File: src/rtl/dma_ipif_pkg.sv
// Shared types for the DMA IPIF master-port responder.
// No logic of its own; zero latency.
// No flow control; types and constants only.
package dma_ipif_pkg;

    localparam int IPIF_DW = 32;

    typedef enum logic [2:0] {
        IDLE,
        ACK,
        WAIT,
        DATA,
        CMPL
    } ipif_rsp_state_t;

    typedef enum logic {
        OP_RD,
        OP_WR
    } ipif_op_t;

    // Expand 4 byte enables into a 32-bit bit mask
    function automatic logic [IPIF_DW-1:0] be_to_mask(input logic [3:0] be);
        logic [IPIF_DW-1:0] m;
        for (int b = 0; b < 4; b++) begin
            m[8*b +: 8] = {8{be[b]}};
        end
        return m;
    endfunction

endpackage

File: src/rtl/dma_ipif_regbank.sv
// NUM_REGS x 32 register bank with bytewise write, async read and per-register write strobe.
// Write lands on the clock edge ending the cycle wr_en_i is high; read is combinational.
// No backpressure: every write presented is accepted.
module dma_ipif_regbank
    import dma_ipif_pkg::*;
#(
    parameter int NUM_REGS = 16
) (
    input  logic                          clk,
    input  logic                          rst,
    input  logic                          wr_en_i,
    input  logic [$clog2(NUM_REGS)-1:0]   wr_idx_i,
    input  logic [3:0]                    wr_be_i,
    input  logic [IPIF_DW-1:0]            wr_dat_i,
    input  logic [$clog2(NUM_REGS)-1:0]   rd_idx_i,
    output logic [IPIF_DW-1:0]            rd_dat_o,
    output logic [NUM_REGS*IPIF_DW-1:0]   reg_flat_o,
    output logic [NUM_REGS-1:0]           wr_stb_o
);

    logic [IPIF_DW-1:0] mem_q [NUM_REGS];
    logic [IPIF_DW-1:0] wr_mask;

    assign wr_mask  = be_to_mask(wr_be_i);
    assign rd_dat_o = mem_q[rd_idx_i];

    // Bank storage: cleared on reset, masked byte update on write
    always_ff @(posedge clk) begin
        if (rst) begin
            for (int i = 0; i < NUM_REGS; i++) begin
                mem_q[i] <= '0;
            end
        end else if (wr_en_i) begin
            mem_q[wr_idx_i] <= (mem_q[wr_idx_i] & ~wr_mask) | (wr_dat_i & wr_mask);
        end
    end

    // Flatten the bank for export to fabric
    always_comb begin
        reg_flat_o = '0;
        for (int i = 0; i < NUM_REGS; i++) begin
            reg_flat_o[IPIF_DW*i +: IPIF_DW] = mem_q[i];
        end
    end

    // Strobe marks the register being written in this cycle (even if BE is partial)
    always_comb begin
        wr_stb_o = '0;
        if (wr_en_i) begin
            wr_stb_o[wr_idx_i] = 1'b1;
        end
    end

endmodule

File: src/rtl/dma_ipif_mst_responder.sv
// Single-beat IPIF master-port responder serving 32-bit reads/writes against a local register bank.
// Latency: request seen at t -> CmdAck t+1 -> data t+2+ACK_LAT -> Cmplt t+3+ACK_LAT.
// Flow control is the IPIF handshake: one op in flight, 1 idle bubble after each Cmplt.
module dma_ipif_mst_responder
    import dma_ipif_pkg::*;
#(
    parameter int          NUM_REGS  = 16,
    parameter logic [31:0] BASE_ADDR = 32'h7000_0000,
    parameter int          ACK_LAT   = 2
) (
    input  logic                        axi_clk,
    input  logic                        rst,
    input  logic                        IP2Bus_MstRd_Req,
    input  logic                        IP2Bus_MstWr_Req,
    input  logic [31:0]                 IP2Bus_Mst_Addr,
    input  logic [3:0]                  IP2Bus_Mst_BE,
    input  logic                        IP2Bus_Mst_Lock,
    input  logic                        IP2Bus_Mst_Reset,
    output logic                        Bus2IP_Mst_CmdAck,
    output logic                        Bus2IP_Mst_Cmplt,
    output logic                        Bus2IP_Mst_Error,
    output logic                        Bus2IP_Mst_Rearbitrate,
    output logic                        Bus2IP_Mst_Timeout,
    output logic [IPIF_DW-1:0]          Bus2IP_MstRd_d,
    output logic                        Bus2IP_MstRd_src_rdy_n,
    input  logic [IPIF_DW-1:0]          IP2Bus_MstWr_d,
    output logic                        Bus2IP_MstWr_dst_rdy_n,
    output logic [NUM_REGS*IPIF_DW-1:0] reg_q,
    output logic [NUM_REGS-1:0]         reg_wr_stb,
    output logic [31:0]                 stat_rd_cnt,
    output logic [31:0]                 stat_wr_cnt,
    output logic [31:0]                 stat_err_cnt
);

    localparam int          IDX_W = $clog2(NUM_REGS);
    localparam logic [31:0] SPAN  = 32'(NUM_REGS * 4);

    ipif_rsp_state_t   state_q, state_d;
    ipif_op_t          op_q, op_d;
    logic              err_q, err_d;
    logic [IDX_W-1:0]  idx_q, idx_d;
    logic [3:0]        be_q, be_d;
    logic [3:0]        lat_q, lat_d;
    logic              bubble_q;
    logic [31:0]       rd_cnt_q, wr_cnt_q, err_cnt_q;

    logic [31:0]       offset;
    logic              dec_err;
    logic              rd_ph, wr_ph;
    logic [IPIF_DW-1:0] bank_rd;
    logic              unused_lock;

    // Lock is meaningless with a single master
    assign unused_lock = IP2Bus_Mst_Lock;

    // Address decode; a wrapped subtract turns addresses below the base into huge offsets
    assign offset  = IP2Bus_Mst_Addr - BASE_ADDR;
    assign dec_err = (IP2Bus_MstRd_Req && IP2Bus_MstWr_Req)
                   || (IP2Bus_Mst_Addr[1:0] != 2'b00)
                   || (offset >= SPAN)
                   || (IP2Bus_MstWr_Req && !IP2Bus_MstRd_Req && (IP2Bus_Mst_BE == 4'h0));

    // Next-state logic; master abort overrides everything, including a fresh accept
    always_comb begin
        state_d = state_q;
        op_d    = op_q;
        err_d   = err_q;
        idx_d   = idx_q;
        be_d    = be_q;
        lat_d   = lat_q;
        case (state_q)
            IDLE: begin
                if ((IP2Bus_MstRd_Req || IP2Bus_MstWr_Req) && !bubble_q) begin
                    state_d = ACK;
                    op_d    = (IP2Bus_MstWr_Req && !IP2Bus_MstRd_Req) ? OP_WR : OP_RD;
                    err_d   = dec_err;
                    idx_d   = offset[IDX_W+1:2];
                    be_d    = IP2Bus_Mst_BE;
                end
            end
            ACK: begin
                lat_d = 4'(ACK_LAT);
                if (ACK_LAT == 0) begin
                    state_d = err_q ? CMPL : DATA;
                end else begin
                    state_d = WAIT;
                end
            end
            WAIT: begin
                lat_d = lat_q - 4'd1;
                if (lat_q <= 4'd1) begin
                    state_d = err_q ? CMPL : DATA;
                end
            end
            DATA:    state_d = CMPL;
            CMPL:    state_d = IDLE;
            default: state_d = IDLE;
        endcase
        if (IP2Bus_Mst_Reset) begin
            state_d = IDLE;
        end
    end

    // FSM and latched command registers; bubble_q blocks accept in the cycle after CMPL
    always_ff @(posedge axi_clk) begin
        if (rst) begin
            state_q  <= IDLE;
            op_q     <= OP_RD;
            err_q    <= 1'b0;
            idx_q    <= '0;
            be_q     <= 4'h0;
            lat_q    <= 4'h0;
            bubble_q <= 1'b0;
        end else begin
            state_q  <= state_d;
            op_q     <= op_d;
            err_q    <= err_d;
            idx_q    <= idx_d;
            be_q     <= be_d;
            lat_q    <= lat_d;
            bubble_q <= (state_q == CMPL);
        end
    end

    // Completion statistics, one increment per Cmplt
    always_ff @(posedge axi_clk) begin
        if (rst) begin
            rd_cnt_q  <= '0;
            wr_cnt_q  <= '0;
            err_cnt_q <= '0;
        end else if (state_q == CMPL) begin
            if (err_q)               err_cnt_q <= err_cnt_q + 32'd1;
            else if (op_q == OP_RD)  rd_cnt_q  <= rd_cnt_q + 32'd1;
            else                     wr_cnt_q  <= wr_cnt_q + 32'd1;
        end
    end

    assign rd_ph = (state_q == DATA) && !err_q && (op_q == OP_RD);
    assign wr_ph = (state_q == DATA) && !err_q && (op_q == OP_WR);

    assign Bus2IP_Mst_CmdAck      = (state_q == ACK);
    assign Bus2IP_Mst_Cmplt       = (state_q == CMPL);
    assign Bus2IP_Mst_Error       = (state_q == CMPL) && err_q;
    assign Bus2IP_Mst_Rearbitrate = 1'b0;
    assign Bus2IP_Mst_Timeout     = 1'b0;
    assign Bus2IP_MstRd_src_rdy_n = !rd_ph;
    assign Bus2IP_MstWr_dst_rdy_n = !wr_ph;
    assign Bus2IP_MstRd_d         = rd_ph ? bank_rd : '0;
    assign stat_rd_cnt            = rd_cnt_q;
    assign stat_wr_cnt            = wr_cnt_q;
    assign stat_err_cnt           = err_cnt_q;

    dma_ipif_regbank #(
        .NUM_REGS (NUM_REGS)
    ) u_bank (
        .clk        (axi_clk),
        .rst        (rst),
        .wr_en_i    (wr_ph),
        .wr_idx_i   (idx_q),
        .wr_be_i    (be_q),
        .wr_dat_i   (IP2Bus_MstWr_d),
        .rd_idx_i   (idx_q),
        .rd_dat_o   (bank_rd),
        .reg_flat_o (reg_q),
        .wr_stb_o   (reg_wr_stb)
    );

endmodule

File: config.mk
export PLATFORM = asap7
export DESIGN_NAME = dma_ipif_mst_responder
export DESIGN_NICKNAME = d
export VERILOG_FILES = /design/src/rtl/dma_ipif_pkg.sv /design/src/rtl/dma_ipif_regbank.sv /design/src/rtl/dma_ipif_mst_responder.sv
export SDC_FILE = /design/constraint.sdc
export NUM_CORES = 1
export LEC_CHECK = 0
export ABC_AREA = 1
export BUFFER_PORTS_ARGS = -buffer_cell BUFx2_ASAP7_75t_R
export CORE_UTILIZATION = 40
export CORNER = WC
export DETAILED_ROUTE_END_ITERATION = 6
export SLEW_MARGIN = 20
export SYNTH_ARGS = -nofsm -noshare
export SYNTH_HDL_FRONTEND = slang
export SYNTH_SLANG_ARGS = --single-unit
File: constraint.sdc
# times in ps, capacitances in fF
create_clock -name axi_clk -period 563 [get_ports axi_clk]
set_clock_uncertainty 10 [all_clocks]
set_input_delay 56.3 -clock axi_clk [delete_from_list [all_inputs] [get_ports axi_clk]]
set_output_delay 56.3 -clock axi_clk [all_outputs]
set_load 0.5 [all_outputs]
Word-level counts from Yosys, hierarchy flattened

Memories as Yosys holds them, arrays and structs flattened. A register that Yosys moved wholly into a read port is not among the register bits.
Index checks and enable logic that the tools add are counted.

Memories kept: 1
Memory bits (writable): 512
Bits of input ports: 74
Register bits: 114
Output and inout port bits: 663

Memory list:

| memory       | depth | bits a word | read ports | clocked after Yosys merged registers in | write ports | RTL line               | text |
|---|---|---|---|---|---|---|---|
| u_bank.mem_q | 16    | 32          | 17         | 1                                       | 16          | dma_ipif_regbank.sv:21 | `logic [IPIF_DW-1:0] mem_q [NUM_REGS];` |

Bitwise gates (word level): 6
Order comparisons: 4
Equal/unequal tests: 6
Muxes and demuxes: 20
Add/sub/neg operators: 5
Reductions and logical operators: 29

Operators with widths:

| operator                                                                              | number |
|---|---|
| 32-bit by 1-bit adder with 32-bit output (second input constant)                      | 3 |
| 32-bit bitwise AND                                                                    | 2 |
| 32-bit two-way mux                                                                    | 2 |
| 32-bit by 7-bit greater-or-equal comparator with 1-bit output (second input constant) | 1 |
| 32-bit NOT                                                                            | 1 |
| 32-bit OR                                                                             | 1 |
| 32-bit OR reduction                                                                   | 1 |
| 32-bit by 31-bit subtractor with 32-bit output (second input constant)                | 1 |
| 16-bit two-way mux                                                                    | 1 |
| 4-bit two-way mux                                                                     | 3 |
| 3-bit one-hot mux with 4 select lines                                                 | 1 |
| 1-bit logical AND                                                                     | 9 |
| 3-bit two-way mux                                                                     | 3 |
| 1-bit two-way mux                                                                     | 8 |
| 4-bit one-hot mux with 2 select lines                                                 | 1 |
| 3-bit by 2-bit == test with 1-bit output (second input constant)                      | 2 |
| 2-bit AND reduction                                                                   | 3 |
| 3-bit AND reduction                                                                   | 2 |
| 1-bit zero test                                                                       | 5 |
| 4-bit by 5-bit less-than comparator with 1-bit output (second input constant)         | 1 |
| 1-bit demux with 4-bit select                                                         | 1 |
| 4-bit by 1-bit greater-or-equal comparator with 1-bit output (second input constant)  | 1 |
| 4-bit by 1-bit less-or-equal comparator with 1-bit output (second input constant)     | 1 |
| 4-bit zero test                                                                       | 1 |
| 9 further kinds                                                                       | 15 |

Logic depth before layout (Yosys ltp)

Gate-level depths: netlist of run 1.

Depth after elaboration: 8
Mapped depth: 12
Depth with buffers taken out: 9

Cells and area by module

A second synthesis of run 1 with hierarchy kept.

Cells, all modules: 5,212
Area total of the unflattened synthesis: 605.551 um^2

Modules (own cells, without submodules):

| module                 | area each (um^2) | instances | cells each | seq. area each (um^2) |
|---|---|---|---|---|
| dma_ipif_regbank       | 480.907          | 1         | 4,102      | 149.299 |
| dma_ipif_mst_responder | 124.644          | 1         | 1,110      | 33.242 |

Worst setup path before layout of run 1

Ideal clock, no wire load.

Path kind: reg2reg
Start point: register state_q[1]
End point: memory u_bank.mem_q[7][10]
Arrival time: 419.1 ps
Clock period less this slack: 459.0 ps
Setup slack: 104.0 ps
Required time: 523.1 ps
Cell stages (with the launch flop): 9
Library setup time: 29.9 ps
Path through: DFFHQNx1 -> INVx2 -> AND4x1 -> BUFx6f -> AND4x1 -> BUFx2 -> NAND3x1 -> BUFx2 -> OAI21x1

RTL lines:

| element                  | RTL line                      | text |
|---|---|---|
| start: declaration       | dma_ipif_mst_responder.sv:38  | `ipif_rsp_state_t state_q, state_d;` |
| start signal: assignment | dma_ipif_mst_responder.sv:115 | `state_q <= state_d;` |
| end: declaration         | dma_ipif_regbank.sv:21        |  |

==> run_results.csv, run 1 <==
group,metric,value,unit
final_layout,layout_common_cells,"889 x NAND2x1, 851 x BUFx2, 700 x INVx1, 686 x OAI21x1, 622 x DFFHQNx1",
timing,hold_viol_final,0,
outcome,outcome,"finished, violations left",
synthesis,ys_warn_count,1,
timing,holdWs,13.0,ps
synthesis,syn-cell-area,529,µm²
final_layout,nNetsFinal,5336,
die,die_x,38.4,µm
die,floorplan.rows,134,
place,dpl.cell_count,5436,
die,initial_core_util,0.403,
final_layout,area.growth.synth_to_final,18.6,%
die,core_area,1310,µm²
cts,clockBufferDepth,3,
grt,grt_pass1_vias,37200,
timing,rsz0062_at_grt,"yes",
timing,fin_crit_sh,1.22,
timing,slew_headroom,0.264,
die,pin_count,737,
synthesis,synth_ff_type,"DFFHQNx1",
cts,clkTransAtPathRegs,23,ps
detailed_routing,drc_errors,0,
place,post-dp-hpwl,13.9,mm
final_layout,mostFrequentLayoutCell,"NAND2x1",
grt,grtUsageTotal,0.147,
setup_path,worst_ep_required_time,497,ps
synthesis,ys_seq_elements,630,
timing,setup_slack,-123,ps
power,leakage,9080,nW
setup_path,ff2ff_setup_slack,-23,ps
timing,setup_tns,-4089,ps
synthesis,synthArstFlopShare,0,
timing,setup_violations,103,
place,gp_congestion,0.617,
synthesis,seq_area_frac_synth,0.348,
cts,clock-sinks,630,
final_layout,finish.utilization,0.478,
synthesis,synth.distinct_cells,32,
grt,grt_max_degree,42,
timing,period_needed,686,ps
timing,slew_violations,0,
setup_path,crit_arrival,620,ps
outcome,violations,"negative setup slack",
power,power,2.46,mW
synthesis,syn_avg_cell_area,0.119,µm²
timing,tightest_slew,235,ps
power,p_per_area,3920,nW/µm²
final_layout,fin_area,627,µm²
detailed_routing,firstDrtPassIters,4,
timing,max_freq,1460,MHz
setup_path,crit_end,"Bus2IP_MstRd_d[4]",
setup_path,path_max_fanout,9,
cts,root_buffer,"BUFx8",
detailed_routing,m3WireLength,8.93,mm
final_layout,final_cell_count_no_fill,5627,
cts,cts_tree,"built",
hold_path,hold_class,"primary input to register",
setup_path,end_kind,"output port",
detailed_routing,drt_wl_total,18.6,mm
detailed_routing,dr_wl_m4,2.02,mm
detailed_routing,wl_m2,7.07,mm
final_layout,drive_gt1_frac,0.250,
die,die_h,38.4,µm
grt,grt_pass1_wl,25.5,mm
setup_path,rr_worst_depth,12,
detailed_routing,num_vias,42800,
grt,overflow,0,
cts,htree_levels,2,
power,ir_drop,2390,µV
detailed_routing,ant_nets,0,
hold_path,holdPathStages,6,
cts,clock_latency,146,ps
synthesis,syn_inst,4430,
setup_path,start_kind,"register",
place,dp_slack,8.92,ps
setup_path,path_class,"register to output port",
die,die_area,1470,µm²
detailed_routing,via_per_inst,7.61,
final_layout,diodes,0,
detailed_routing,drt_iter0_markers,428,
detailed_routing,wl_per_cell,3.31,µm
place,io_buffers,733,
setup_path,reg2reg_to,"u_bank.mem_q[4][29]",
place,placed_cell_area,590,µm²
cts,cts_buffers,41,
run,max_cap_viol_count,0,
==> registers in the layout (all words and copies together) (netlist names), 3 cells and up, named ones only <==
name / count
lat_q: 4
be_q: 4
u_bank.mem_q: 512
stat_wr_cnt: 32
state_q: 3
stat_err_cnt: 32
stat_rd_cnt: 32
idx_q: 4
==> repair_timing <==
| action | in CTS | in global routing |
|---|---|---|
| setup buffers | 32 | 13 |
| pin swaps | 33 | 23 |
| endpoints found under the hold margin | 277 | 0 |
| setup endpoints to repair | 53 | 189 |
| resized for setup | 149 | 75 |
| hold buffers | 50 | 0 |
| cloned | 20 | 4 |
==> kinds of logic after synthesis <==
family / Yosys count / share of synthesized area
and+or+nand+nor: 1506 / 0.261
AOI/OAI and AO/OA: 1283 / 0.278
buffers and inverters: 997 / 0.110
DFF: 630 / 0.348
xor gates and xnor gates: 13 / 0.00394
other: 1 / 0.0000828
==> power breakdown <==
part / switching, mW / total [mW] / internal (mW)
Sequential: 0.00778 / 1.06 / 1.05
Combinational: 0.327 / 0.503 / 0.169
Clock: 0.406 / 0.896 / 0.490
Total: 0.740 / 2.46 / 1.71
==> cell usage after synthesis, types with 3 or more instances <==
library cell	n	area (µm²)
BUFx4	8	0.816
NAND2x2	13	1.90
INVx2	6	0.350
AND2x2	54	4.72
OA21x2	35	3.57
XOR2x2	13	2.08
OAI21x1	686	80.0
BUFx4f	14	1.63
DFFHQNx1	630	184
INVx1	703	30.7
BUFx6f	51	7.44
NAND2x1	903	79.0
NAND3x1	30	4.81
NOR2x1	361	31.6
OR4x1	7	0.714
NOR2x2	4	0.583
AO21x1	86	7.52
AND4x1	7	0.714
AOI211x1	3	0.525
NOR3x1	26	4.17
AND3x1	79	6.91
AND2x4	12	1.75
BUFx3	86	7.52
AOI21x1	464	54.1
BUFx2	126	9.19
OR3x1	10	0.875
OA211x2	8	0.933
==> layer usage <==
layer | share of wire | GRT usage
M5 | 0.031 | 0.0257
M4 | 0.11 | 0.0475
M2 | 0.38 | 0.339
M3 | 0.48 | 0.301
M7 | 0 | 0
M6 | 0.00021 | 0
==> worst max-delay path: stages, from the launching register on <==
cell and delay (ps):
DFFHQNx3 123, BUFx16f 48, BUFx6f 39, INVx13 18, BUFx12f 32, AOI21x1 17, AOI21x1 24, OAI21x1 23
NAND2x1 44, NAND2x1 32, AND3x1 29, BUFx2 29
==> worst min-delay path by stage <==
stage	from	end
after CTS	IP2Bus_MstWr_d[31]	u_bank.mem_q[3][31]
after global placement	stat_rd_cnt[1]	stat_rd_cnt[1]
after global routing	IP2Bus_MstWr_d[16]	u_bank.mem_q[13][16]
final	IP2Bus_MstWr_d[21]	u_bank.mem_q[0][21]
after detailed placement	stat_rd_cnt[1]	stat_rd_cnt[1]
after floorplan	IP2Bus_MstWr_Req	err_q
==> layout make-up <==
cell class / count / area (µm²)
inverters: 710 / 31.9
clock inverters: 10 / 1.17
clock buffers: 62 / 16.6
flip-flops and latches: 630 / 184
multi-input cells: 2802 / 288
tie cells: 2 / 0.0875
repair inverters: 5 / 1.41
fillers: 7160 / 686
well taps: 336 / 9.80
repair buffers: 1070 / 94.6
Note: power is estimated with default switching activity, not from simulation.
==> run 2: changes to the inputs <==
- BUFFER_PORTS_ARGS: -buffer_cell BUFx2_ASAP7_75t_R -> -buffer_cell BUFx3_ASAP7_75t_R
- CTS_BUF_LIST: default -> BUFx8_ASAP7_75t_R
==> run 2 against run 1 <==
Net effect: the flow still finishes with violations (negative setup slack); total power is 1.9% higher; routed wire length is 2.0% higher; register-to-register slack better by 30 ps; via count is 1.8% higher; critical path depth is 1 lower.
==> run_results.csv, run 2 (same netlist as run 1, synthesis figures left out) <==
group,metric,value,unit
place,placed_cell_area,600,µm²
detailed_routing,num_vias,43600,
power,clock_power_share,0.374,
die,pin_count,737,
cts,clock_latency,142,ps
power,combPwrFrac,0.204,
cts,clockBufferDepth,3,
timing,tightest_slew,227,ps
final_layout,drive_gt1_frac,0.258,
hold_path,holdPathEnd,"u_bank.mem_q[15][29]",
grt,grt_pass1_wl,25.9,mm
timing,setup_slack,-101,ps
run,max_cap_viol_count,0,
detailed_routing,wl_per_cell,3.32,µm
detailed_routing,drc_errors,0,
place,io_buffers,733,
detailed_routing,drt_iter0_markers,532,
power,internal_power,1.75,mW
cts,cts_tree,"built",
final_layout,regMostFlops,"u_bank.mem_q",
die,floorplan.rows,134,
setup_path,path_class,"register to output port",
final_layout,final_cell_count_no_fill,5723,
final_layout,layout_common_cells,"896 x NAND2x1, 767 x BUFx3, 726 x INVx1, 686 x OAI21x1, 622 x DFFHQNx1",
grt,grt_max_degree,58,
setup_path,crit_arrival,598,ps
setup_path,ff2ff_setup_slack,7,ps
cts,cts_buffers,84,
timing,period_needed,664,ps
timing,rsz0062_at_grt,"yes",
hold_path,holdPathStages,6,
setup_path,end_kind,"output port",
timing,max_freq,1510,MHz
grt,overflow,0,
detailed_routing,drt_wl_total,19.0,mm
timing,slew_violations,0,
setup_path,reg2reg_to,"u_bank.mem_q[15][21]",
outcome,outcome,"finished, violations left",
power,power.switching,0.743,mW
final_layout,area.growth.synth_to_final,21.4,%
detailed_routing,wl_m2,7.05,mm
timing,setup_tns,-2861,ps
die,core_area,1310,µm²
die,die_h,38.4,µm
final_layout,diodes,0,
cts,root_buffer,"BUFx8",
hold_path,hold_class,"primary input to register",
timing,setup_violations,32,
cts,clkTransAtPathRegs,23,ps
setup_path,start_kind,"register",
place,dpl.cell_count,5439,
detailed_routing,m3WireLength,8.95,mm
power,leakage,9860,nW
setup_path,worst_ep_required_time,497,ps
detailed_routing,via_per_inst,7.61,
final_layout,largest_reg_flops,512,
power,p_sw_frac,0.297,
timing,fin_crit_sh,1.18,
detailed_routing,ant_nets,0,
timing,slew_headroom,0.290,
power,p_per_area,3900,nW/µm²
power,seqPwrFrac,0.422,
outcome,violations,"negative setup slack",
detailed_routing,firstDrtPassIters,4,
grt,grt_pass1_vias,37300,
final_layout,fin_area,642,µm²
grt,grtUsageTotal,0.149,
final_layout,nNetsFinal,5398,
setup_path,rr_worst_depth,13,
final_layout,mostFrequentLayoutCell,"NAND2x1",
cts,htree_levels,3,
detailed_routing,dr_wl_m4,2.35,mm
die,die_x,38.4,µm
place,gp_congestion,0.610,
die,die_area,1470,µm²
hold_path,hold_start,"IP2Bus_MstWr_d[29]",
place,post-dp-hpwl,14.0,mm
die,initial_core_util,0.403,
setup_path,path_max_fanout,7,
cts,clock-sinks,630,
power,power,2.50,mW
timing,hold_viol_final,0,
power,ir_drop,1560,µV
[run 2: how the worst max path moves through the flow]
stage / end / slack, ps
global route: Bus2IP_MstRd_d[22] / -125
finish: Bus2IP_MstRd_d[25] / -101
floorplan: u_bank.mem_q[7][10] / 104
CTS: Bus2IP_MstRd_d[11] / -105
detailed placement: Bus2IP_MstRd_d[1] / 17
global placement: Bus2IP_MstRd_d[1] / 19
[run 2: through the flow]
| step | utilization | hold WS [ps] | setup WS [ps] |
|---|---|---|---|
| after CTS | 0.483 | 0.133 | -105 |
| after detailed placement | 0.457 | 81.5 | 16.7 |
| after global routing | 0.489 | 0.920 | -125 |
| after global placement | 0.457 | 80.7 | 19.0 |
| final | 0.489 | 11.2 | -101 |
| after floorplan | - | 60.0 | 104 |
[run 2: power groups by stage]
stage | Clock, mW | Combinational, mW | Sequential [mW]
floorplan | 0 | 0.359 | 1.09
global placement | 0 | 0.448 | 1.09
detailed placement | 0 | 0.448 | 1.09
CTS | 0.940 | 0.482 | 1.06
global route | 0.981 | 0.527 | 1.06
finish | 0.938 | 0.510 | 1.06
[run 2: routing by layer]
layer	vias up	GRT usage	part of all wire
M3	3098	0.298	0.47
M5	4	0.0315	0.033
M6	0	0	0
M4	618	0.0531	0.12
M1	15600	-	-
M2	24200	0.345	0.37
M7	-	0	0
[run 2: final cells by class]
class	instances	area [µm²]
Tie cell	2	0.0875
Multi-Input combinational cell	2802	287
Inverter	710	31.9
Timing Repair inverter	1	0.190
Tap cell	336	9.80
Timing Repair Buffer	1093	107
Sequential cell	630	184
Clock inverter	39	2.39
Clock buffer	110	19.2
Fill cell	7225	671
[run 2: timing repair]
action | 4_1_cts | 5_1_grt
setup buffers | 26 | 37
setup endpoints to repair | 48 | 73
hold buffers | 49 | 3
hold endpoints to repair | 258 | 11
gates cloned | 6 | 13
pin swaps | 44 | 40
gates resized for setup | 114 | 86
[run 2: worst max-delay path: stages (launching register included)]
cell and delay (ps):
DFFHQNx3 122, BUFx12f 47, BUFx12f 33, BUFx12f 36
AOI21x1 20, AOI21x1 19, AOI21x1 34, NAND2x1 26
NAND2x1 27, AND3x1 48, BUFx3 32
==> run 3: changes to the inputs <==
- BUFFER_PORTS_ARGS: -buffer_cell BUFx3_ASAP7_75t_R -> default
- DONT_BUFFER_PORTS: default -> 1
==> run 3 against run 2 <==
Net effect: the flow still finishes with violations (negative setup slack); sequential power barely moved; register-to-register slack worse by 23 ps; sequential share of layout area rose by 2.2 points; die area unchanged; maximum frequency rose by 3.0%; total power grew 1.5%; count of clock-buffer cells in the layout decreased by 2; non-clock buffer count is 571 lower; largest cell class unchanged; largest power group unchanged.
==> run_results.csv, run 3 (same netlist as run 1, synthesis figures left out) <==
group,metric,value,unit
cts,clkTransAtPathRegs,21,ps
die,initial_core_util,0.403,
final_layout,mostFrequentLayoutCell,"NAND2x1",
power,power,2.54,mW
setup_path,crit_buf_inv,4,
cts,clock-sinks,630,
detailed_routing,ant_nets,0,
setup_path,start_kind,"register",
setup_path,critical_path.max_stage_delay,118,ps
setup_path,path_max_fanout,7,
run,max_cap_viol_count,0,
detailed_routing,firstDrtPassIters,4,
final_layout,layout_common_cells,"891 x NAND2x1, 732 x INVx1, 686 x OAI21x1, 622 x DFFHQNx1, 464 x AOI21x1",
place,io_buffers,0,
final_layout,multiInputGateArea,288,µm²
power,leakage,7940,nW
setup_path,crit_path_cell_trace,"BUFx12f > BUFx12f > BUFx12f > BUFx12f > AO21x1 > OAI21x1 > NAND2x1 > NAND2x1 > AND3x1",
cts,clockBufferDepth,3,
detailed_routing,drt_wl_total,18.7,mm
setup_path,cp_common_cell,"BUFx12f",
final_layout,register_area,184,µm²
timing,fin_crit_sh,1.15,
final_layout,final_cell_count_no_fill,5161,
detailed_routing,wl_per_cell,3.62,µm
timing,period_needed,645,ps
final_layout,area.growth.synth_to_final,12.7,%
die,die_h,38.4,µm
final_layout,fin_area,596,µm²
timing,slew_headroom,0.287,
timing,setup_violations,128,
timing,rsz0062_at_grt,"yes",
timing,max_freq,1550,MHz
die,die_area,1470,µm²
die,floorplan.rows,134,
detailed_routing,via_per_inst,7.85,
grt,grtUsageTotal,0.147,
cts,root_buffer,"BUFx8",
final_layout,drive_gt1_frac,0.172,
die,die_x,38.4,µm
timing,tightest_slew,228,ps
place,dpl.cell_count,4743,
place,placed_cell_area,540,µm²
setup_path,end_kind,"output port",
place,dp_slack,1.20,ps
setup_path,critPathTopFamily,"buffers and inverters",
setup_path,crit_arrival,579,ps
final_layout,nNetsFinal,4830,
cts,cts_buffers,87,
timing,setup_slack,-82.1,ps
cts,htree_levels,3,
detailed_routing,drc_errors,0,
outcome,violations,"negative setup slack",
outcome,outcome,"finished, violations left",
final_layout,regMostFlops,"u_bank.mem_q",
setup_path,critPathSlowestCell,"DFFHQNx3",
power,ir_drop,1570,µV
cts,clock_latency,144,ps
die,pin_count,737,
power,p_per_area,4270,nW/µm²
final_layout,largest_reg_flops,512,
timing,hold_viol_final,0,
grt,overflow,0,
hold_path,hold_class,"primary input to register",
place,post-dp-hpwl,13.7,mm
setup_path,worst_ep_required_time,497,ps
grt,grt_max_degree,69,
die,core_area,1310,µm²
grt,grt_pass1_vias,34600,
detailed_routing,num_vias,40500,
timing,slew_violations,0,
place,gp_congestion,0.611,
final_layout,diodes,0,
cts,cts_tree,"built",
final_layout,n_fill_cell,6905,
grt,grt_pass1_wl,25.2,mm
setup_path,path_class,"register to output port",
detailed_routing,drt_iter0_markers,481,
## run 3: metal layers
layer | GRT usage | vias up | wire length, µm | part of all wire
M2 | 0.310 | 22500 | 6410 | 0.34
M4 | 0.0751 | 600 | 2700 | 0.14
M7 | 0 | - | 0 | 0
M5 | 0.0351 | 8 | 745 | 0.040
M1 | - | 14500 | - | -
M3 | 0.297 | 2973 | 8820 | 0.47
M6 | 0 | 0 | 11 | 0.00059
## run 3: worst reg2reg max path, stage delays in order (launching register included)
cell,delay [ps]
DFFHQNx3,118
BUFx12f,47
BUFx12f,37
INVx11,22
BUFx12f,33
NOR2x1,19
OAI21x1,22
AOI21x1,23
NAND2x1,45
NAND2x1,32
BUFx3,35
AOI21x1,37
BUFx6f,62
OAI21x1,28
## run 3: timing repair
item | 4_1_cts | 5_1_grt
hold endpoints to repair | 582 | 9
pin swaps | 105 | 82
setup buffers | 76 | 54
cloned | 23 | 10
hold buffers | 99 | 3
endpoints found under the setup margin | 58 | 204
## run 3: path summary, 6_finish.rpt
kind                 startpoint                  end  slack (ps)  cells after the start
min reg2reg      stat_rd_cnt[1]       stat_rd_cnt[1]          81                      1
min          IP2Bus_MstWr_d[16]  u_bank.mem_q[5][16]          13                      6
max                    register    Bus2IP_MstRd_d[6]         -82                      9
max reg2reg            register  u_bank.mem_q[4][20]         -15                     13
## run 3: final cells by class
cell class	count	share of cell area
clock inverters	50	0.00438
tie cells	2	0.000147
inverters	710	0.0539
well taps	336	0.0164
clock buffers	108	0.0317
repair inverters	1	0.000318
repair buffers	522	0.101
flip-flops and latches	630	0.309
multi-input cells	2802	0.483
## run 3: where the power goes
group | switching (mW) | leakage, nW | internal (mW)
clock | 0.413 | 384 | 0.521
combinational | 0.339 | 5960 | 0.205
sequential | 0.00722 | 1590 | 1.05
## run 3: per-stage QoR
stage           util  setup TNS [ps]  hold WS [ps]
2_1_floorplan      -               0          60.0
3_3_place_gp   0.411               0          49.7
3_5_place_dp   0.411               0          49.7
4_1_cts        0.446           -2485         0.205
5_1_grt        0.454           -6508          1.37
6_report       0.454           -2974          13.0
